## src/rtl/uart_rx_fifo_ctrl.sv

```systemverilog
// UART receiver (configurable word length and parity) feeding a show-ahead FIFO
// that stores each word together with its framing and parity error flags.
module uart_rx_fifo_ctrl #(
    parameter int BAUD_RATE   = 115200,
    parameter int CLK_VAL_MHZ = 50,
    parameter int DATA_BITS   = 8,
    parameter int PARITY      = 0,
    parameter int FIFO_DEPTH  = 16,
    parameter int AF_LEVEL    = FIFO_DEPTH - 2
) (
    input  logic                          clk,
    input  logic                          rst,
    input  logic                          rx,
    input  logic                          rd_en,
    output logic [DATA_BITS-1:0]          rd_data,
    output logic                          rd_frame_err,
    output logic                          rd_parity_err,
    output logic                          rd_valid,
    output logic [$clog2(FIFO_DEPTH):0]   fifo_count,
    output logic                          almost_full,
    output logic                          overrun,
    input  logic                          clr_overrun
);

    localparam int CLKS_PER_BIT = CLK_VAL_MHZ * 1_000_000 / BAUD_RATE;
    localparam int CW   = $clog2(CLKS_PER_BIT + 1);
    localparam int BW   = $clog2(DATA_BITS + 1);
    localparam int AW   = $clog2(FIFO_DEPTH);
    localparam int NW   = AW + 1;
    localparam int EW   = DATA_BITS + 2;

    typedef enum logic [2:0] {
        S_IDLE   = 3'd0,
        S_START  = 3'd1,
        S_DATA   = 3'd2,
        S_PARITY = 3'd3,
        S_STOP   = 3'd4,
        S_BREAK  = 3'd5
    } state_t;

    logic [1:0]           sync_q;
    logic                 rxs;
    state_t               state_q, state_d;
    logic [CW-1:0]        cnt_q, cnt_d;
    logic [BW-1:0]        bit_q, bit_d;
    logic [DATA_BITS-1:0] data_q, data_d;
    logic                 perr_q, perr_d;
    logic                 ferr_q, ferr_d;
    logic                 wr_q, wr_d;
    logic                 bit_tick_s;

    logic [EW-1:0]        mem_q [FIFO_DEPTH];
    logic [AW-1:0]        wr_ptr_q, wr_ptr_d;
    logic [AW-1:0]        rd_ptr_q, rd_ptr_d;
    logic [NW-1:0]        count_q, count_d;
    logic                 overrun_q, overrun_d;
    logic                 push_s, pop_s, drop_s;
    logic [EW-1:0]        head_s;

    // Two-flop synchroniser on the asynchronous serial input.
    always_ff @(posedge clk or posedge rst) begin
        if (rst) begin
            sync_q <= 2'b11;
        end else begin
            sync_q <= {sync_q[0], rx};
        end
    end

    assign rxs        = sync_q[1];
    assign bit_tick_s = (cnt_q == CW'(CLKS_PER_BIT - 1));

    // Receive FSM state and datapath registers.
    always_ff @(posedge clk or posedge rst) begin
        if (rst) begin
            state_q <= S_IDLE;
            cnt_q   <= '0;
            bit_q   <= '0;
            data_q  <= '0;
            perr_q  <= 1'b0;
            ferr_q  <= 1'b0;
            wr_q    <= 1'b0;
        end else begin
            state_q <= state_d;
            cnt_q   <= cnt_d;
            bit_q   <= bit_d;
            data_q  <= data_d;
            perr_q  <= perr_d;
            ferr_q  <= ferr_d;
            wr_q    <= wr_d;
        end
    end

    // Receive FSM next-state: start-bit qualification at mid-bit, then one sample per bit period.
    always_comb begin
        state_d = state_q;
        cnt_d   = cnt_q;
        bit_d   = bit_q;
        data_d  = data_q;
        perr_d  = perr_q;
        ferr_d  = ferr_q;
        wr_d    = 1'b0;
        case (state_q)
            S_IDLE: begin
                cnt_d = '0;
                bit_d = '0;
                if (!rxs) begin
                    state_d = S_START;
                end else begin
                    state_d = S_IDLE;
                end
            end
            S_START: begin
                if (cnt_q == CW'(CLKS_PER_BIT / 2)) begin
                    cnt_d  = '0;
                    perr_d = 1'b0;
                    if (rxs) begin
                        state_d = S_IDLE;
                    end else begin
                        state_d = S_DATA;
                    end
                end else begin
                    cnt_d = cnt_q + CW'(1);
                end
            end
            S_DATA: begin
                if (bit_tick_s) begin
                    cnt_d  = '0;
                    data_d = {rxs, data_q[DATA_BITS-1:1]};
                    bit_d  = bit_q + BW'(1);
                    if (bit_q == BW'(DATA_BITS - 1)) begin
                        if (PARITY != 0) begin
                            state_d = S_PARITY;
                        end else begin
                            state_d = S_STOP;
                        end
                    end else begin
                        state_d = S_DATA;
                    end
                end else begin
                    cnt_d = cnt_q + CW'(1);
                end
            end
            S_PARITY: begin
                if (bit_tick_s) begin
                    cnt_d   = '0;
                    perr_d  = (((^data_q) ^ rxs) != (PARITY == 1));
                    state_d = S_STOP;
                end else begin
                    cnt_d = cnt_q + CW'(1);
                end
            end
            S_STOP: begin
                if (bit_tick_s) begin
                    cnt_d  = '0;
                    ferr_d = ~rxs;
                    wr_d   = 1'b1;
                    // A good stop bit returns to IDLE at mid-bit for back-to-back resync.
                    if (rxs) begin
                        state_d = S_IDLE;
                    end else begin
                        state_d = S_BREAK;
                    end
                end else begin
                    cnt_d = cnt_q + CW'(1);
                end
            end
            S_BREAK: begin
                if (rxs) begin
                    state_d = S_IDLE;
                end else begin
                    state_d = S_BREAK;
                end
            end
            default: begin
                state_d = S_IDLE;
                cnt_d   = '0;
                bit_d   = '0;
            end
        endcase
    end

    // A full FIFO still accepts the word when a pop frees the head slot in the same cycle.
    assign pop_s  = rd_en && (count_q != NW'(0));
    assign push_s = wr_q && ((count_q != NW'(FIFO_DEPTH)) || rd_en);
    assign drop_s = wr_q && !push_s;

    // FIFO pointer, level and overrun next-state.
    always_comb begin
        wr_ptr_d  = wr_ptr_q;
        rd_ptr_d  = rd_ptr_q;
        count_d   = count_q;
        overrun_d = overrun_q;
        if (push_s) begin
            wr_ptr_d = wr_ptr_q + AW'(1);
        end else begin
            wr_ptr_d = wr_ptr_q;
        end
        if (pop_s) begin
            rd_ptr_d = rd_ptr_q + AW'(1);
        end else begin
            rd_ptr_d = rd_ptr_q;
        end
        if (push_s && !pop_s) begin
            count_d = count_q + NW'(1);
        end else if (pop_s && !push_s) begin
            count_d = count_q - NW'(1);
        end else begin
            count_d = count_q;
        end
        if (drop_s) begin
            overrun_d = 1'b1;
        end else if (clr_overrun) begin
            overrun_d = 1'b0;
        end else begin
            overrun_d = overrun_q;
        end
    end

    // FIFO control registers.
    always_ff @(posedge clk or posedge rst) begin
        if (rst) begin
            wr_ptr_q  <= '0;
            rd_ptr_q  <= '0;
            count_q   <= '0;
            overrun_q <= 1'b0;
        end else begin
            wr_ptr_q  <= wr_ptr_d;
            rd_ptr_q  <= rd_ptr_d;
            count_q   <= count_d;
            overrun_q <= overrun_d;
        end
    end

    // FIFO storage; contents need no reset because the read side is gated by rd_valid.
    always_ff @(posedge clk) begin
        if (push_s) begin
            mem_q[wr_ptr_q] <= {perr_q, ferr_q, data_q};
        end
    end

    assign head_s        = mem_q[rd_ptr_q];
    assign rd_valid      = (count_q != NW'(0));
    assign rd_data       = rd_valid ? head_s[DATA_BITS-1:0] : '0;
    assign rd_frame_err  = rd_valid ? head_s[DATA_BITS]     : 1'b0;
    assign rd_parity_err = rd_valid ? head_s[DATA_BITS+1]   : 1'b0;
    assign fifo_count    = count_q;
    assign almost_full   = (count_q >= NW'(AF_LEVEL));
    assign overrun       = overrun_q;

endmodule

```

## config.mk

```make
export PLATFORM = asap7
export DESIGN_NAME = uart_rx_fifo_ctrl
export DESIGN_NICKNAME = d
export VERILOG_FILES = /design/src/rtl/uart_rx_fifo_ctrl.sv
export SDC_FILE = /design/constraint.sdc
export NUM_CORES = 1
export LEC_CHECK = 0
export ABC_AREA = 1
export BUFFER_PORTS_ARGS = -buffer_cell BUFx2_ASAP7_75t_R
export CORE_UTILIZATION = 45
export CORNER = BC
export CTS_BUF_LIST = BUFx16f_ASAP7_75t_R
export DETAILED_ROUTE_END_ITERATION = 8
export PLACE_DENSITY = 0.7
export SYNTH_ARGS = -nofsm -noshare
export SYNTH_HDL_FRONTEND = slang
export SYNTH_SLANG_ARGS = --single-unit
```

## constraint.sdc

```tcl
# times in ps, capacitances in fF
create_clock -name clk -period 338 [get_ports clk]
set_input_delay 50.7 -clock clk [delete_from_list [all_inputs] [get_ports clk]]
set_output_delay 50.7 -clock clk [all_outputs]
set_load 2 [all_outputs]
```

## asap7_excerpts/config.mk

```make
# Some lines of asap7/config.mk
# A value set with ?= is a default, which the design's own settings replace.
export DONT_USE_CELLS          = *x1p*_ASAP7* *xp*_ASAP7*
export DONT_USE_CELLS          += SDF* ICG*
export IO_PLACER_H             ?= M4
export IO_PLACER_V             ?= M5
export PLACE_DENSITY ?= 0.60
export MIN_ROUTING_LAYER       ?= M2
export MIN_CLK_ROUTING_LAYER   ?= M4
export MAX_ROUTING_LAYER       ?= M7
```

## asap7_excerpts/tech.lef

```lef
# Some lines of asap7/lef/asap7_tech_1x_201209.lef
LAYER M2
  TYPE ROUTING ;
  DIRECTION HORIZONTAL ;
  WIDTH 0.018 ;
  PITCH 0.045 0.036 ;
END M2
LAYER M3
  TYPE ROUTING ;
  DIRECTION VERTICAL ;
  PITCH 0.036 ;
  WIDTH 0.018 ;
END M3
LAYER M4
  TYPE ROUTING ;
  DIRECTION HORIZONTAL ;
  PITCH 0.048 ;
  WIDTH 0.024 ;
END M4
LAYER M5
  TYPE ROUTING ;
  DIRECTION VERTICAL ;
  PITCH 0.048 ;
  WIDTH 0.024 ;
END M5
LAYER M6
  TYPE ROUTING ;
  DIRECTION HORIZONTAL ;
  PITCH 0.064 ;
  WIDTH 0.032 ;
END M6
LAYER M7
  TYPE ROUTING ;
  DIRECTION VERTICAL ;
  PITCH 0.064 ;
  WIDTH 0.032 ;
  TYPE ROUTING ;
  DIRECTION VERTICAL ;
END M7
# Some lines of asap7/lef/asap7sc7p5t_28_R_1x_220121a.lef
SITE asap7sc7p5t
  CLASS CORE ;
  SIZE 0.054 BY 0.270 ;
END asap7sc7p5t
```

## asap7_excerpts/setRC.tcl

```tcl
# Some lines of asap7/setRC.tcl
# kohm/um and fF/um, for estimates until the routed wires are extracted.
set_layer_rc -layer M2 -resistance 4.62311E-02 -capacitance 1.84542E-01
set_layer_rc -layer M3 -resistance 3.63251E-02 -capacitance 1.53955E-01
set_layer_rc -layer M4 -resistance 2.03083E-02 -capacitance 1.89434E-01
set_layer_rc -layer M5 -resistance 1.93005E-02 -capacitance 1.71593E-01
set_layer_rc -layer M6 -resistance 1.18619E-02 -capacitance 1.76146E-01
set_layer_rc -layer M7 -resistance 1.25311E-02 -capacitance 1.47030E-01
set_wire_rc -signal -resistance 3.23151E-02 -capacitance 1.73323E-01
set_wire_rc -clock -resistance 5.13971E-02 -capacitance 1.44549E-01
```

## asap7_excerpts/cells.lib

```liberty
/* An excerpt, not the whole library; the values are those that the flow read. Cells: for some kinds
   of gate, the type with the most total area after synthesis (run 1). Some cells of the worst setup
   path after layout (run 1) are included. Delay tables are given for some arcs of that path, cut to
   the rows and columns near its slews and loads. Where several tables fit an arc's edges, the
   slowest sets its delay; tables that set no delay on this path are left out. Units and nominal
   conditions, the same in each file, are given once. Other cells, attributes and tables are
   omitted. */
/* asap7/lib/NLDM/asap7sc7p5t_AO_RVT_FF_nldm_211120.lib.gz */
library (asap7sc7p5t_AO_RVT_FF_nldm_211120) {
  delay_model : table_lookup;
  capacitive_load_unit (1,ff);
  leakage_power_unit : "1pW";
  time_unit : "1ps";
  voltage_unit : "1V";
  nom_temperature : 0;
  nom_voltage : 0.77;
  operating_conditions (PVT_0P77V_0C) {
    process : 1;
    temperature : 0;
    voltage : 0.77;
  }
  lu_table_template (delay_template_7x7_x1) {
    variable_1 : input_net_transition;
    variable_2 : total_output_net_capacitance;
  }
  cell (AOI21x1_ASAP7_75t_R) {
    area : 0.11664;
    leakage_power () {
      value : 80.7926;
    }
    pin (Y) {
      direction : output;
      function : "(!A1 * !B) + (!A2 * !B)";
      timing () {
        related_pin : "A1";
        timing_sense : negative_unate;
        timing_type : combinational;
        cell_rise (delay_template_7x7_x1) {
          index_1 ("10, 20, 40");
          index_2 ("0.36, 0.72, 1.44, 2.88");
          values ( \
            "6.90835, 8.06032, 10.0689, 13.8955", \
            "8.19471, 9.52115, 11.8893, 16.1288", \
            "10.0914, 11.7436, 14.5985, 19.5889" \
          );
        }
      }
      timing () {
        related_pin : "B";
        timing_sense : negative_unate;
        timing_type : combinational;
        when : "(A1 * !A2)";
        cell_rise (delay_template_7x7_x1) {
          index_1 ("80, 160");
          index_2 ("1.44, 2.88");
          values ( \
            "23.0274, 29.9133", \
            "30.3598, 39.3327" \
          );
        }
      }
    }
    pin (A1) {
      direction : input;
      capacitance : 1.23979;
      rise_capacitance : 1.22328;
      fall_capacitance : 1.23979;
    }
    pin (A2) {
      direction : input;
      capacitance : 1.08977;
      rise_capacitance : 1.08884;
      fall_capacitance : 1.08977;
    }
    pin (B) {
      direction : input;
      capacitance : 1.24162;
      rise_capacitance : 1.24162;
      fall_capacitance : 1.23913;
    }
  }
}
/* asap7/lib/NLDM/asap7sc7p5t_INVBUF_RVT_FF_nldm_220122.lib.gz */
library (asap7sc7p5t_INVBUF_RVT_FF_nldm_211120) {
  lu_table_template (delay_template_7x7_x1) {
    variable_1 : input_net_transition;
    variable_2 : total_output_net_capacitance;
  }
  cell (BUFx2_ASAP7_75t_R) {
    area : 0.0729;
    pin (Y) {
      direction : output;
      function : "A";
      timing () {
        related_pin : "A";
        timing_sense : positive_unate;
        timing_type : combinational;
        cell_rise (delay_template_7x7_x1) {
          index_1 ("20, 40, 80");
          index_2 ("1.44, 2.88, 5.76");
          values ( \
            "17.1077, 19.4002, 23.4934", \
            "20.8177, 23.184, 27.2907", \
            "25.6039, 28.1015, 32.3042" \
          );
        }
      }
    }
    pin (A) {
      direction : input;
      capacitance : 0.577042;
      rise_capacitance : 0.577042;
      fall_capacitance : 0.576706;
    }
  }
  cell (BUFx6f_ASAP7_75t_R) {
    area : 0.1458;
    pin (Y) {
      direction : output;
      function : "A";
      timing () {
        related_pin : "A";
        timing_sense : positive_unate;
        timing_type : combinational;
        cell_fall (delay_template_7x7_x1) {
          index_1 ("10, 20");
          index_2 ("5.76, 11.52");
          values ( \
            "14.9841, 17.745", \
            "18.0847, 20.795" \
          );
        }
      }
    }
    pin (A) {
      direction : input;
      capacitance : 1.33316;
      rise_capacitance : 1.33316;
      fall_capacitance : 1.32962;
    }
  }
}
/* asap7/lib/NLDM/asap7sc7p5t_OA_RVT_FF_nldm_211120.lib.gz */
library (asap7sc7p5t_OA_RVT_FF_nldm_211120) {
  lu_table_template (delay_template_7x7_x1) {
    variable_1 : input_net_transition;
    variable_2 : total_output_net_capacitance;
  }
  cell (OAI21x1_ASAP7_75t_R) {
    area : 0.11664;
    pin (Y) {
      direction : output;
      function : "(!A1 * !A2) + (!B)";
      timing () {
        related_pin : "A2";
        timing_sense : negative_unate;
        timing_type : combinational;
        cell_fall (delay_template_7x7_x1) {
          index_1 ("20, 40");
          index_2 ("0.72, 1.44, 2.88");
          values ( \
            "8.36556, 10.1542, 13.3661", \
            "10.1684, 12.3779, 16.1787" \
          );
        }
      }
      timing () {
        related_pin : "B";
        timing_sense : negative_unate;
        timing_type : combinational;
        when : "(!A1 * A2)";
        cell_fall (delay_template_7x7_x1) {
          index_1 ("20, 40");
          index_2 ("0.72, 1.44, 2.88");
          values ( \
            "9.66994, 11.7389, 15.2334", \
            "12.1052, 14.8063, 19.3571" \
          );
        }
      }
    }
    pin (A1) {
      direction : input;
      capacitance : 1.23921;
      rise_capacitance : 1.23921;
      fall_capacitance : 1.22492;
    }
    pin (A2) {
      direction : input;
      capacitance : 1.07892;
      rise_capacitance : 1.07761;
      fall_capacitance : 1.07892;
    }
    pin (B) {
      direction : input;
      capacitance : 1.37889;
      rise_capacitance : 1.37827;
      fall_capacitance : 1.37889;
    }
  }
}
/* asap7/lib/NLDM/asap7sc7p5t_SIMPLE_RVT_FF_nldm_211120.lib.gz */
library (asap7sc7p5t_SIMPLE_RVT_FF_nldm_250407) {
  cell (NOR2x1_ASAP7_75t_R) {
    area : 0.08748;
    cell_leakage_power : 45.8729;
    leakage_power () {
      value : 45.8729;
    }
    pin (Y) {
      direction : output;
      function : "(!A * !B)";
    }
    pin (A) {
      direction : input;
      capacitance : 1.08944;
      rise_capacitance : 1.05275;
      fall_capacitance : 1.08944;
    }
    pin (B) {
      direction : input;
      capacitance : 1.10419;
      rise_capacitance : 1.10419;
      fall_capacitance : 1.10223;
    }
  }
}
/* asap7/lib/NLDM/asap7sc7p5t_SEQ_RVT_FF_nldm_220123.lib */
library (asap7sc7p5t_SEQ_RVT_FF_nldm_220123) {
  lu_table_template (delay_template_7x7) {
    variable_1 : input_net_transition;
    variable_2 : total_output_net_capacitance;
  }
  cell (DFFASRHQNx1_ASAP7_75t_R) {
    area : 0.37908;
    pin (QN) {
      direction : output;
      function : "IQN";
      timing () {
        related_pin : "CLK";
        timing_sense : non_unate;
        timing_type : rising_edge;
        cell_fall (delay_template_7x7) {
          index_1 ("5, 10, 20");
          index_2 ("0.72, 1.44, 2.88");
          values ( \
            "36.5224, 40.4407, 46.7566", \
            "38.0546, 41.9779, 48.2945", \
            "40.8568, 44.7739, 51.0991" \
          );
        }
      }
    }
    pin (CLK) {
      direction : input;
      capacitance : 0.503152;
      rise_capacitance : 0.503152;
      fall_capacitance : 0.502958;
    }
    pin (D) {
      direction : input;
      capacitance : 0.623429;
      rise_capacitance : 0.623429;
      fall_capacitance : 0.620511;
    }
    pin (RESETN) {
      direction : input;
      capacitance : 0.802909;
      rise_capacitance : 0.802909;
      fall_capacitance : 0.800303;
    }
    pin (SETN) {
      direction : input;
      capacitance : 1.16446;
      rise_capacitance : 1.16211;
      fall_capacitance : 1.16446;
    }
    ff (IQN,IQNN) {
      clear : "!SETN";
      clocked_on : "CLK";
      next_state : "!D";
      preset : "!RESETN";
    }
  }
  cell (DFFHQNx1_ASAP7_75t_R) {
    area : 0.2916;
    leakage_power () {
      value : 150.698;
    }
    pin (QN) {
      direction : output;
      function : "IQN";
    }
    pin (CLK) {
      direction : input;
      capacitance : 0.52201;
      rise_capacitance : 0.517449;
      fall_capacitance : 0.52201;
    }
    pin (D) {
      direction : input;
      capacitance : 0.62135;
      rise_capacitance : 0.62135;
      fall_capacitance : 0.619256;
    }
    ff (IQN,IQNN) {
      clocked_on : "CLK";
      next_state : "!D";
    }
  }
}
```

Yosys cells after proc, flatten, opt, wreduce, memory -nomap -nowiden
Memories as Yosys holds them, arrays and structs flattened. Cells that the tools add are included. W data, S select, Z words.

Add/sub/neg operators: 6. $lt $le $gt $ge: 1. Equal/unequal tests: 13. Mux-type cells: 28. Bitwise logic cells: 3. Reduce and logical (&&, ||, !) cells: 21.

Operator list (number): $pmux W9 S3 (1); $mux W3 (6); $mux W9 (2); $pmux W3 S6 (1); $add A4 B1 Y4 const B (3); $mux W1 (11); $mux W5 (2); $add A9 B1 Y9 const B (1); $eq A9 B8 Y1 const B (1); $eq A9 B9 Y1 const B (1); $mux W8 (1); $ne A2 B2 Y1 const B (4); $pmux W4 S2 (1); $reduce_xor A8 Y1 (1); $eq A3 B2 Y1 const B (2); $eq A3 B3 Y1 const B (2); $reduce_and A2 Y1 (3); $reduce_bool A2 Y1 (3); $add A5 B1 Y5 const B (1); $ge A5 B4 Y1 const B (1); $logic_and A1 B1 Y1 (5); $ne A5 B5 Y1 const B (1); $reduce_bool A5 Y1 (1); $sub A5 B1 Y5 const B (1); other kinds (14) (16).

Register bits after elaboration: 43. Bits in writable memories: 160. Bits of input ports: 5. Output and inout port bits: 18. Logic and storage cells: 85. Memories: 1.

Memories: mem_q (depth 16, bits a word 10, rd ports 1, clocked after Yosys merged registers in 0, wr ports 1, RTL line 52) `logic [EW-1:0] mem_q [FIFO_DEPTH];`.

Depth between registers and ports, before layout
Gate-level depths: netlist (run 1).

Word-level depth: 7. Mapped depth: 11. Depth with buffers taken out: 11.

Worst setup path after synthesis (run 1)
No wires, ideal clock.

Path type: reg2reg. From: register count_q[2], in the netlist fifo_count[2]. To: register count_q[3], in the netlist fifo_count[3]. Library setup time: 15.0 ps. Arrival: 274.5 ps. Required time: 323.0 ps. Slack: 48.5 ps. Stages on the path, launching flop included: 12. Buffers on the path: 0. Clock period less this slack: 289.5 ps. Path through: DFFASRHQNx1 > NAND2x2 > NOR2x2 > AOI21x1 > INVx1 > NAND2x1 > INVx1 > FAx1 > FAx1 > AOI21x1 > OAI21x1 > NAND2x1.

Longest elaborated chain between the ends: 6. Elaborated cells between the ends (all ways): 14. Classes of those cells: add/sub: 2; eq/ne: 1; mux: 2; reduce/logical: 9.

Ends and longest elaborated chain: from (decl) (RTL line 55) `logic [NW-1:0] count_q, count_d;`; from (signal assigned) (RTL line 229) `count_q <= count_d;`; parallel branches: the longest is 6 deep, another holds $sub A5 B1 Y5.

Several ways; the timed one is not identified. The select of a mux whose other input is x is not followed. A chain may end at the register's enable or synchronous reset.

Worst setup path after layout (run 1)
From: register rd_ptr_q[1]. To: output port rd_data[1].

Longest elaborated chain between the ends: 2.

Ends and longest elaborated chain: from (decl) (RTL line 54) `logic [AW-1:0] rd_ptr_q, rd_ptr_d;`; from (signal assigned) (RTL line 228) `rd_ptr_q <= rd_ptr_d;`; $mem_v2 Z16 W10; $mux W8 (RTL line 243) `assign rd_data = rd_valid ? head_s[DATA_BITS-1:0] : '0;`; to (decl) (RTL line 15) `output logic [DATA_BITS-1:0] rd_data,`.

No other way between the ends.

The excerpt's cells in the synthesized netlist (run 1)
Instances and area: DFFHQNx1 (number 160, area 46.656 um^2); NOR2x1 (number 366, area 32.018 um^2); AOI21x1 (number 261, area 30.443 um^2); DFFASRHQNx1 (number 43, area 16.300 um^2); OAI21x1 (number 115, area 13.414 um^2); BUFx6f (number 24, area 3.499 um^2); BUFx2 (number 45, area 3.280 um^2); types not in the excerpt (25) (number 395, area 29.043 um^2); all cells (number 1409, area 174.654 um^2).

Slew, load and delay along the final worst setup path (run 1)
Extracted parasitics: loads include the wires, and delays are computed at the effective capacitance, not at the whole load.

Path type: reg2out. Launch clock arrival: 54.4 ps.

Arcs: DFFASRHQNx1 (timing arc CLK->QN, edge in and out rise->fall, wire delay to the input 0.0 ps, input slew 13.1 ps, load capacitance 1.43 fF, arc delay 42.7 ps); BUFx6f (timing arc A->Y, edge in and out fall->fall, wire delay to the input 0.1 ps, input slew 19.0 ps, load capacitance 9.77 fF, arc delay 19.1 ps); BUFx24 (timing arc A->Y, edge in and out fall->fall, wire delay to the input 0.8 ps, input slew 13.2 ps, load capacitance 68.51 fF, arc delay 23.4 ps); AOI21x1 (timing arc B->Y, edge in and out fall->rise, wire delay to the input 30.3 ps, input slew 97.8 ps, load capacitance 1.46 fF, arc delay 24.7 ps); OAI21x1 (timing arc B->Y, edge in and out rise->fall, wire delay to the input 0.1 ps, input slew 29.7 ps, load capacitance 1.41 fF, arc delay 13.1 ps); AOI21x1 (timing arc A1->Y, edge in and out fall->rise, wire delay to the input 0.1 ps, input slew 21.5 ps, load capacitance 1.80 fF, arc delay 13.1 ps); OAI21x1 (timing arc A2->Y, edge in and out rise->fall, wire delay to the input 0.3 ps, input slew 21.0 ps, load capacitance 1.44 fF, arc delay 10.2 ps); AOI21x1 (timing arc A1->Y, edge in and out fall->rise, wire delay to the input 0.1 ps, input slew 18.4 ps, load capacitance 0.87 fF, arc delay 9.8 ps); BUFx2 (timing arc A->Y, edge in and out rise->rise, wire delay to the input 0.1 ps, input slew 21.5 ps, load capacitance 2.16 fF, arc delay 18.4 ps).

Arrival: 261.2 ps. Required time: 287.3 ps. Slack: 26.1 ps.

==> flow_metrics.py, run 1 <==
metrics = {
    "run_status": {
        "status": "finished, final reports clean",
    },
    "logic_synthesis": {
        "synthXorXnorAreaFrac_pct": 2.112,
        "ys_types": 32,
        "postSynthCellCount": 1409,
        "avgSynthCellArea_um2": 0.1240,
        "synth_compound_area_share_pct": 28.42,
        "synthSimpleGateAreaFrac_pct": 22.98,
        "yosysWarnings": 1,
        "synthAdderAreaFrac_pct": 0.2337,
        "ys_seq_area_share_pct": 36.05,
        "ys_seq_elements": 203,
        "synth_comb_area_leader": "compound AO/OA/AOI/OAI gates",
        "netlist_area_um2": 174.7,
    },
    "worst_setup_path": {
        "crit_path_end_kind": "output port",
        "crit_required_ps": 287,
        "crit_type": "flip-flop to output port",
        "critical_path_peak_fanout": 44,
        "ff2ff_setup_slack_ps": 29,
        "critPathLaunchType": "flip-flop",
        "worstReg2RegStart": "fifo_count[1]",
        "arrival_ps": 261,
        "r2r_cells": 11,
        "r2r-end": "fifo_count[3]",
    },
    "clock_tree": {
        "clk_pin_slew_worst_paths_ps": 14,
        "htreeDepth": 1,
        "insertion_delay_ps": 53,
        "cts_root_buf": "BUFx16f",
        "cts_tree": "done",
        "cts_buffers": 14,
        "clock_sink_count": 203,
        "cts_buffer_depth": 3,
    },
    "layout": {
        "diodes": 0,
        "drive_above_1_share_pct": 9.286,
        "final_common_cell": "NOR2x1",
        "layout.nets": 1442,
        "num-fill-cells": 1964,
        "layout_common_cells": "365 x NOR2x1, 261 x AOI21x1, 219 x INVx1",
        "syn2layout_area_growth_pct": 4.984,
    },
    "placed_design": {
        "io_buffer_count": 22,
        "dp_hpwl_um": 2169,
        "gp_congestion": 0.5566,
        "dp_slack_ps": 31.36,
    },
    "timing": {
        "final-max-slew-violation-count": 0,
        "slew_headroom_pct": 48.78,
        "rsz0062_at_grt": "false",
        "finalSetupViolCount": 0,
        "clock_skew_ps": 5.041,
        "layout_setup_ws_ps": 26.11,
        "layout_min_cycle_time_ps": 311.9,
        "tns_ps": 0,
        "tightest_slew_ps": 163.9,
        "finalHoldViolations": 0,
        "fmax_ghz": 3.206,
        "period_share_pct": 92.27,
    },
    "route": {
        "wl_per_cell_um": 2.005,
        "antenna_left": 0,
        "drtIter0Drc": 126,
        "vias_per_cell": 6.893,
        "drt-total-wl_um": 3182,
        "num_vias": 10940,
        "first_pass_iters": 3,
        "drc": 0,
    },
    "min_path": {
        "hp-start": "rx",
        "hold_class": "input pin to flip-flop",
        "min_to": "sync_q[0]",
        "holdPathStages": 2,
    },
    "global_routing": {
        "track_usage_pct": 8.158,
        "grt_max_degree": 53,
        "grt_first_pass_wirelength_um": 5121,
        "grt_pass1_vias": 10140,
        "grt_overflow": 0,
    },
    "floorplan": {
        "rows": 72,
        "die_h_um": 21.70,
        "num_io_pins": 23,
        "core_area_um2": 382.1,
        "die_w_um": 21.70,
        "initial_core_util_pct": 45.71,
        "fp.dieArea_um2": 470.9,
    },
    "power_and_ir_drop": {
        "power.total_uw": 2854,
        "p_leak_uw": 0.1086,
        "power.density_nw_per_um2": 15570,
        "vdd_drop_max_mv": 5.370,
    },
    "run": {
        "max_cap_violations": 0,
    },
}
[power breakdown]
| group | total, uW | internal, uW | leakage [uW] | switching [uW] |
|---|---|---|---|---|
| registers | 904 | 878 | 0.0310 | 26.3 |
| logic | 1180 | 440 | 0.0723 | 739 |
| clock network | 770 | 417 | 0.00530 | 352 |
[sequential cells by signal, summed over array words and instances, names as in the netlist]
name	flops
mem_q	160
cnt_q	9
data_q	8
fifo_count	5
bit_q	4
rd_ptr_q	4
wr_ptr_q	4
state_q	3
sync_q	2
ferr_q	1
overrun	1
perr_q	1
wr_q	1
[logic make-up (layout without fill, tap and decap cells)]
family | count (synthesis) | count (layout)
simple gates | 441 | 441
flops | 203 | 203
fa+ha+maj | 2 | 2
compound gates | 439 | 439
other cells | 1 | 43
buf+inv | 300 | 292
xor+xnor | 23 | 23
[cell usage after synthesis]
| library cell | number | area, um^2 |
|---|---|---|
| DFFASRHQNx1 | 43 | 16.30 |
| NOR2x1 | 366 | 32.02 |
| OAI21x1 | 115 | 13.41 |
| AOI211x1 | 1 | 0.1750 |
| AOI22x1 | 1 | 0.1458 |
| OR3x1 | 1 | 0.08748 |
| INVx1 | 215 | 9.404 |
| AO21x1 | 56 | 4.899 |
| XNOR2x2 | 3 | 0.4811 |
| AND3x1 | 11 | 0.9623 |
| OA21x2 | 2 | 0.2041 |
| TIEHIx1 | 1 | 0.04374 |
| BUFx2 | 45 | 3.281 |
| BUFx3 | 9 | 0.7873 |
| FAx1 | 2 | 0.4082 |
| BUFx6f | 24 | 3.499 |
| DFFHQNx1 | 160 | 46.66 |
| AO22x1 | 1 | 0.1312 |
| BUFx4 | 1 | 0.1021 |
| AND2x2 | 12 | 1.050 |
| AO32x1 | 1 | 0.1166 |
| AOI21x1 | 261 | 30.44 |
| NOR2x2 | 1 | 0.1458 |
| BUFx4f | 3 | 0.3499 |
| NOR3x1 | 2 | 0.3208 |
| NAND2x2 | 18 | 2.624 |
| BUFx5 | 3 | 0.3499 |
| NAND3x1 | 4 | 0.6415 |
| XOR2x2 | 20 | 3.208 |
| OA211x2 | 1 | 0.1166 |
| AND4x1 | 1 | 0.1021 |
| NAND2x1 | 25 | 2.187 |
[routing by layer]
layer | global-route usage (%) | up-vias | wire [um] | part of all wire, %
M1 | - | 4402 | - | -
M2 | 20.60 | 6092 | 1323 | 42
M3 | 16.94 | 415 | 1608 | 51
M4 | 1.100 | 30 | 216 | 6.8
M5 | 0.7448 | 0 | 34 | 1.1
M6 | 0 | 0 | 0 | 0
M7 | 0 | - | 0 | 0
[worst max-delay path: stages (launching register included)]
cell and delay (ps):
DFFASRHQNx1 43, BUFx6f 19, BUFx24 23, AOI21x1 25, OAI21x1 13, AOI21x1 13
OAI21x1 10, AOI21x1 10, BUFx2 18
[through the flow]
step / hold slack [ps] / util (%) / instance area (um^2) / std cells
finish: 7.453 / 47.99 / 183.4 / 1587
global route: 3.893 / 47.99 / 183.4 / 1587
CTS: 6.348 / 47.90 / 183.0 / 1584
detailed placement: 31.56 / 46.46 / 177.5 / 1559
global placement: 30.98 / 46.46 / 177.5 / 1559
floorplan: 30.83 / - / 176.5 / 1451
[how the worst max path moves through the flow]
stage	start	endpoint	depth (start not counted)
finish	rd_ptr_q[1]	rd_data[1]	8
global route	fifo_count[1]	fifo_count[3]	11
CTS	rd_ptr_q[1]	rd_data[7]	7
detailed placement	fifo_count[1]	fifo_count[3]	11
global placement	fifo_count[1]	fifo_count[3]	11
floorplan	fifo_count[2]	fifo_count[3]	11
[final cells by class]
type                    instances  area [um^2]  area share [%]
clock buffers                  15        4.811           2.624
clock inverters                 9       0.6269          0.3419
inverters                     215        9.433           5.145
multi-input cells             905        93.98           51.26
flip-flops and latches        203        62.96           34.34
well taps                     144        4.199           2.290
tie cells                      43        1.881           1.026
repair buffers                 53        5.468           2.982
[what timing repair did]
item	4_1_cts	5_1_grt
gates resized for setup	0	0
setup buffers	0	3
endpoints found under the setup margin	0	7
hold buffers	1	0
hold endpoints to repair	1	0
Note: power is estimated with default switching activity, not from simulation.
==> run 2: changes to the inputs <==
--- a/config.mk
+++ b/config.mk
@@ -7,11 +7,13 @@
 export LEC_CHECK = 0
 export ABC_AREA = 1
 export BUFFER_PORTS_ARGS = -buffer_cell BUFx2_ASAP7_75t_R
-export CORE_UTILIZATION = 45
+export CELL_PAD_IN_SITES_DETAIL_PLACEMENT = 0
+export CELL_PAD_IN_SITES_GLOBAL_PLACEMENT = 2
+export CORE_UTILIZATION = 42
 export CORNER = BC
 export CTS_BUF_LIST = BUFx16f_ASAP7_75t_R
 export DETAILED_ROUTE_END_ITERATION = 8
-export PLACE_DENSITY = 0.7
+export PLACE_DENSITY = 0.89
 export SYNTH_ARGS = -nofsm -noshare
 export SYNTH_HDL_FRONTEND = slang
 export SYNTH_SLANG_ARGS = --single-unit
==> flow_metrics.py, run 2 (synthesized netlist as in run 1, its figures left out) <==
metrics = {
    "placed_design": {
        "dp_slack_ps": 33.23,
        "io_buffer_count": 22,
        "gp_congestion": 0.5507,
        "dp_hpwl_um": 2300,
        "dpl.cell_count": 1573,
    },
    "worst_setup_path": {
        "ff2ff_setup_slack_ps": 32,
        "crit_required_ps": 287,
        "cpLargestDelayFamily": "buffers and inverters",
        "arrival_ps": 274,
        "crit_path_end_kind": "output port",
        "worstReg2RegStart": "fifo_count[2]",
        "crit_type": "flip-flop to output port",
        "r2r_cells": 11,
        "crit_buf_inv": 3,
        "r2r-end": "fifo_count[3]",
        "path_cells": "INVx4, BUFx24, OAI21x1, AO21x1, AOI21x1, OAI21x1, AOI21x1, BUFx2",
        "critPathLaunchType": "flip-flop",
        "max_stage_delay_ps": 48,
        "critical_path_peak_fanout": 37,
        "slowest_stage": "DFFASRHQNx1",
    },
    "clock_tree": {
        "clock_sink_count": 203,
        "insertion_delay_ps": 54,
        "cts_tree": "done",
        "htreeDepth": 1,
        "cts_buffer_depth": 3,
        "clk_pin_slew_worst_paths_ps": 15,
        "cts_setup_buffers": 0,
        "cts_buffers": 13,
        "cts_root_buf": "BUFx16f",
    },
    "layout": {
        "layout.nets": 1446,
        "num-fill-cells": 2144,
        "drive_above_1_share_pct": 9.619,
        "final_common_cell": "NOR2x1",
        "finalNonFillerCells": 1595,
        "reg.largest.list": "mem_q x160, cnt_q x9, data_q x8",
        "layout_common_cells": "365 x NOR2x1, 261 x AOI21x1, 216 x INVx1",
        "largest_reg_flops": 160,
        "diodes": 0,
        "syn2layout_area_growth_pct": 4.733,
        "top_register": "mem_q",
    },
    "power_and_ir_drop": {
        "p_leak_uw": 0.1080,
        "p_comb_share_pct": 41.9,
        "swShare_pct": 39.56,
        "power.density_nw_per_um2": 15330,
        "p_int_uw": 1694,
        "clockPowerShare_pct": 25.7,
        "vdd_drop_max_mv": 7.069,
        "power_switching_uw": 1109,
        "sequentialPowerShare_pct": 32.3,
    },
    "global_routing": {
        "grt.busiest_layer": "M2",
        "grt_use_m2_pct": 20.63,
        "grt_overflow": 0,
        "track_usage_pct": 8.069,
        "use_m4_pct": 0.8603,
        "grt_max_degree": 51,
        "grt_pass1_vias": 10040,
        "use_m3_pct": 16.55,
        "grt_first_pass_wirelength_um": 5290,
    },
    "timing": {
        "rsz0062_at_grt": "false",
        "layout_setup_ws_ps": 13.75,
        "finalSetupViolCount": 0,
        "layout_min_cycle_time_ps": 324.2,
        "tightest_slew_ps": 177.4,
        "tns_ps": 0,
        "slew_headroom_pct": 44.58,
        "fmax_ghz": 3.084,
        "period_share_pct": 95.93,
        "finalHoldViolations": 0,
        "final-max-slew-violation-count": 0,
        "clock_skew_ps": 6.066,
    },
    "route": {
        "first_pass_iters": 4,
        "antenna_left": 0,
        "drtIter0Drc": 120,
        "wl_m2_um": 1469,
        "m3_length_um": 1644,
        "drt-total-wl_um": 3334,
        "drc": 0,
        "wl_per_cell_um": 2.090,
        "num_vias": 10970,
        "wl_m4_um": 172,
        "vias_per_cell": 6.875,
    },
    "floorplan": {
        "die_h_um": 22.39,
        "initial_core_util_pct": 42.37,
        "num_io_pins": 23,
        "core_area_um2": 412.3,
        "rows": 75,
        "fp.dieArea_um2": 501.4,
        "die_w_um": 22.39,
    },
    "run": {
        "max_cap_violations": 0,
    },
    "min_path": {
        "holdPathStages": 2,
        "hp-start": "rx",
        "min_to": "sync_q[0]",
        "hold_class": "input pin to flip-flop",
    },
    "run_status": {
        "status": "finished, final reports clean",
    },
}
-- run 2: timing repair --
| item | in CTS | in global routing |
|---|---|---|
| hold buffers | 1 | 0 |
| setup endpoints to repair | 0 | 2 |
| resized for setup | 0 | 1 |
| hold endpoints to repair | 1 | 0 |
-- run 2: metal layers --
metal	vias up	part of all wire (%)
M1	4408	-
M2	6186	44
M3	337	49
M4	34	5.2
M5	0	1.4
M6	0	0
M7	-	0
-- run 2: layout make-up --
class                   count  area (um^2)  area share (%)
multi-input cells         905        93.98           51.38
flip-flops and latches    203        62.96           34.42
inverters                 215        9.448           5.165
repair buffers             58        5.380           2.941
clock buffers              14        4.491           2.455
well taps                 150        4.374           2.391
tie cells                  43        1.881           1.028
clock inverters             7       0.4082          0.2232
-- run 2: stage by stage --
stage / hold WS (ps) / cell area (um^2) / utilization [%] / total power, uW
after floorplan: 30.83 / 176.5 / - / 1907
after global placement: 31.23 / 177.9 / 43.16 / 2113
after detailed placement: 31.68 / 177.9 / 43.16 / 2113
after CTS: 1.871 / 182.9 / 44.37 / 2819
after global routing: 4.356 / 182.9 / 44.37 / 2896
final: 6.342 / 182.9 / 44.37 / 2804
-- run 2: worst max path at each step --
stage          cells past startpoint            end  slack (ps)           from
2_1_floorplan                     11  fifo_count[3]          49  fifo_count[2]
3_3_place_gp                      11  fifo_count[3]          35  fifo_count[2]
3_5_place_dp                      11  fifo_count[3]          33  fifo_count[2]
4_1_cts                            8     rd_data[3]           9    rd_ptr_q[0]
5_1_grt                            8     rd_data[4]           4    rd_ptr_q[0]
6_report                           8     rd_data[0]          14    rd_ptr_q[0]
-- run 2: power groups by stage --
stage / Combinational, uW / Clock [uW] / Sequential (uW)
after floorplan: 981 / 0 / 926
after global placement: 1180 / 0 / 932
after detailed placement: 1180 / 0 / 933
after CTS: 1180 / 732 / 907
after global routing: 1230 / 755 / 907
final: 1180 / 722 / 906
==> run 3: changes to the inputs <==
--- a/config.mk
+++ b/config.mk
@@ -5,11 +5,10 @@
 export SDC_FILE = /design/constraint.sdc
 export NUM_CORES = 1
 export LEC_CHECK = 0
-export ABC_AREA = 1
 export BUFFER_PORTS_ARGS = -buffer_cell BUFx2_ASAP7_75t_R
 export CELL_PAD_IN_SITES_DETAIL_PLACEMENT = 0
 export CELL_PAD_IN_SITES_GLOBAL_PLACEMENT = 2
-export CORE_UTILIZATION = 42
+export CORE_UTILIZATION = 43
 export CORNER = BC
 export CTS_BUF_LIST = BUFx16f_ASAP7_75t_R
 export DETAILED_ROUTE_END_ITERATION = 8
==> flow_metrics.py, run 3 <==
metrics = {
    "worst_setup_path": {
        "ff2ff_setup_slack_ps": 53,
        "r2r_cells": 6,
        "worstReg2RegStart": "fifo_count[3]",
        "crit_required_ps": 287,
        "crit_path_end_kind": "output port",
        "r2r-end": "mem_q[1][9]",
        "arrival_ps": 306,
        "critical_path_peak_fanout": 102,
        "critPathLaunchType": "flip-flop",
        "crit_type": "flip-flop to output port",
    },
    "timing": {
        "period_share_pct": 105.5,
        "fmax_ghz": 2.804,
        "layout_setup_ws_ps": -18.68,
        "rsz0062_at_grt": "false",
        "tightest_slew_ps": 167.7,
        "clock_skew_ps": 4.419,
        "slew_headroom_pct": 47.60,
        "layout_min_cycle_time_ps": 356.7,
        "final-max-slew-violation-count": 0,
        "holdWs_ps": 3.430,
        "finalHoldViolations": 0,
        "tns_ps": -153.5,
        "finalSetupViolCount": 10,
    },
    "layout": {
        "final_common_cell": "DFFHQNx1",
        "syn2layout_area_growth_pct": 5.288,
        "top_register": "mem_q",
        "drive_above_1_share_pct": 27.20,
        "layout_common_cells": "160 x DFFHQNx1, 141 x NAND2x1, 120 x INVx1, 120 x AOI21x1, 104 x AND3x1",
        "layout.nets": 1159,
        "largest_reg_flops": 160,
        "diodes": 0,
        "fin_util_pct": 46.01,
        "reg.largest.list": "mem_q x160, cnt_q x9, data_q x8",
    },
    "route": {
        "num_vias": 9585,
        "antenna_left": 0,
        "top_layer": "M5",
        "drt-total-wl_um": 2964,
        "wl_per_cell_um": 2.291,
        "wl_m4_um": 204,
        "drc": 0,
        "drtIter0Drc": 222,
        "m3_length_um": 1474,
        "wl_m2_um": 1257,
        "vias_per_cell": 7.407,
        "first_pass_iters": 4,
    },
    "min_path": {
        "hold_class": "input pin to flip-flop",
        "holdPathStages": 2,
        "hp-start": "clr_overrun",
        "min_to": "overrun",
    },
    "run_status": {
        "status": "finished with violations",
        "failed_checks": "setup timing",
    },
    "logic_synthesis": {
        "ys_types": 40,
        "ys.flop_type": "DFFHQNx1",
        "avgSynthCellArea_um2": 0.1305,
        "ys_seq_area_share_pct": 42.36,
        "yosysWarnings": 1,
        "netlist_area_um2": 148.6,
        "async_flop_share_pct": 21.18,
        "yosysTopAreaCellShare_pct": 31.39,
        "yosys-top-cells-count": "160 x DFFHQNx1, 141 x NAND2x1, 120 x AOI21x1",
        "ys_seq_elements": 203,
        "postSynthCellCount": 1139,
        "yosysTopAreaCell": "DFFHQNx1",
        "synthTopCellsByArea": "DFFHQNx1 31%, DFFASRHQNx1 11%, AOI21x1 9.4%",
        "synth.most_common_cell": "DFFHQNx1",
    },
    "clock_tree": {
        "cts_buffers": 13,
        "clock_sink_count": 203,
        "post_cts_resized": 0,
        "htreeDepth": 1,
        "cts_root_buf": "BUFx16f",
        "clk_pin_slew_worst_paths_ps": 16,
        "cts_buffer_depth": 3,
        "cts_tree": "done",
        "insertion_delay_ps": 52,
    },
    "floorplan": {
        "rows": 68,
        "initial_core_util_pct": 43.70,
        "die_w_um": 20.59,
        "core_area_um2": 340.1,
        "die_h_um": 20.59,
        "fp.dieArea_um2": 423.9,
        "num_io_pins": 23,
    },
    "power_and_ir_drop": {
        "power.total_uw": 2574,
        "p_leak_uw": 0.1063,
        "power.density_nw_per_um2": 16450,
        "vdd_drop_max_mv": 6.045,
    },
    "placed_design": {
        "io_buffer_count": 22,
        "dp_slack_ps": 58.36,
        "dp_hpwl_um": 1920,
        "gp_congestion": 0.5509,
    },
    "global_routing": {
        "grt_overflow": 0,
        "grt_first_pass_wirelength_um": 4567,
        "track_usage_pct": 8.322,
        "grt_max_degree": 103,
        "grt_pass1_vias": 8453,
    },
    "run": {
        "max_cap_violations": 0,
    },
}
==> run 3: what timing repair did <==
item	4_1_cts	5_1_grt
hold buffers	1	0
setup buffers	0	1
endpoints found under the setup margin	0	10
hold endpoints to repair	1	0
==> run 3: worst max-delay path, cell delays in order (launching register included) <==
cell         delay (ps)
DFFASRHQNx1          52
BUFx24               28
OA211x2              52
OR3x1                23
AND3x1               13
OA21x2               17
BUFx2                15
==> run 3: layer usage <==
| metal | up-vias | GRT usage, % |
|---|---|---|
| M4 | 21 | 1.320 |
| M5 | 0 | 0.9110 |
| M3 | 353 | 17.18 |
| M1 | 3772 | - |
| M2 | 5439 | 20.82 |
| M7 | - | 0 |
| M6 | 0 | 0 |
==> run 3: through the flow <==
stage / instance area, um^2 / instances
after detailed placement: 151.7 / 1271
final: 156.5 / 1294
after global routing: 156.5 / 1294
after global placement: 151.7 / 1271
after floorplan: 150.5 / 1181
after CTS: 156.4 / 1293
==> run 3: kinds of logic (layout without fill, tap and decap cells) <==
logic type	after synthesis	count (layout)	synth area share (%)
DFF	203	203	42.36
AOI/OAI and AO/OA	296	296	22.52
xor gates and xnor gates	21	21	2.276
and+or+nand+nor	406	406	24.41
buffers and inverters	210	187	8.133
adders and majority gates	2	2	0.2747
other	1	43	0.02943
==> run 3: layout make-up <==
class / count / area [um^2]
fillers: 1731 / 183.6
inverters: 119 / 5.278
clock buffers: 13 / 4.170
clock inverters: 8 / 0.4520
flip-flops and latches: 203 / 62.96
well taps: 136 / 3.966
repair buffers: 47 / 4.243
tie cells: 43 / 1.881
multi-input cells: 725 / 73.53
==> run 3: worst max-delay path by stage <==
stage	from	to	slack, ps	depth (start not counted)
3_5_place_dp	fifo_count[3]	mem_q[1][9]	58	6
5_1_grt	rd_ptr_q[1]	rd_data[3]	0.4	6
6_report	rd_ptr_q[1]	rd_data[3]	-19	6
2_1_floorplan	fifo_count[1]	fifo_count[3]	75	10
4_1_cts	rd_ptr_q[1]	rd_data[6]	24	7
3_3_place_gp	fifo_count[3]	mem_q[1][9]	63	6
==> run 3: power by group <==
group / switching, uW / internal [uW] / total, uW
Sequential: 35.1 / 878 / 913
Clock: 330 / 360 / 690
Combinational: 478 / 493 / 972
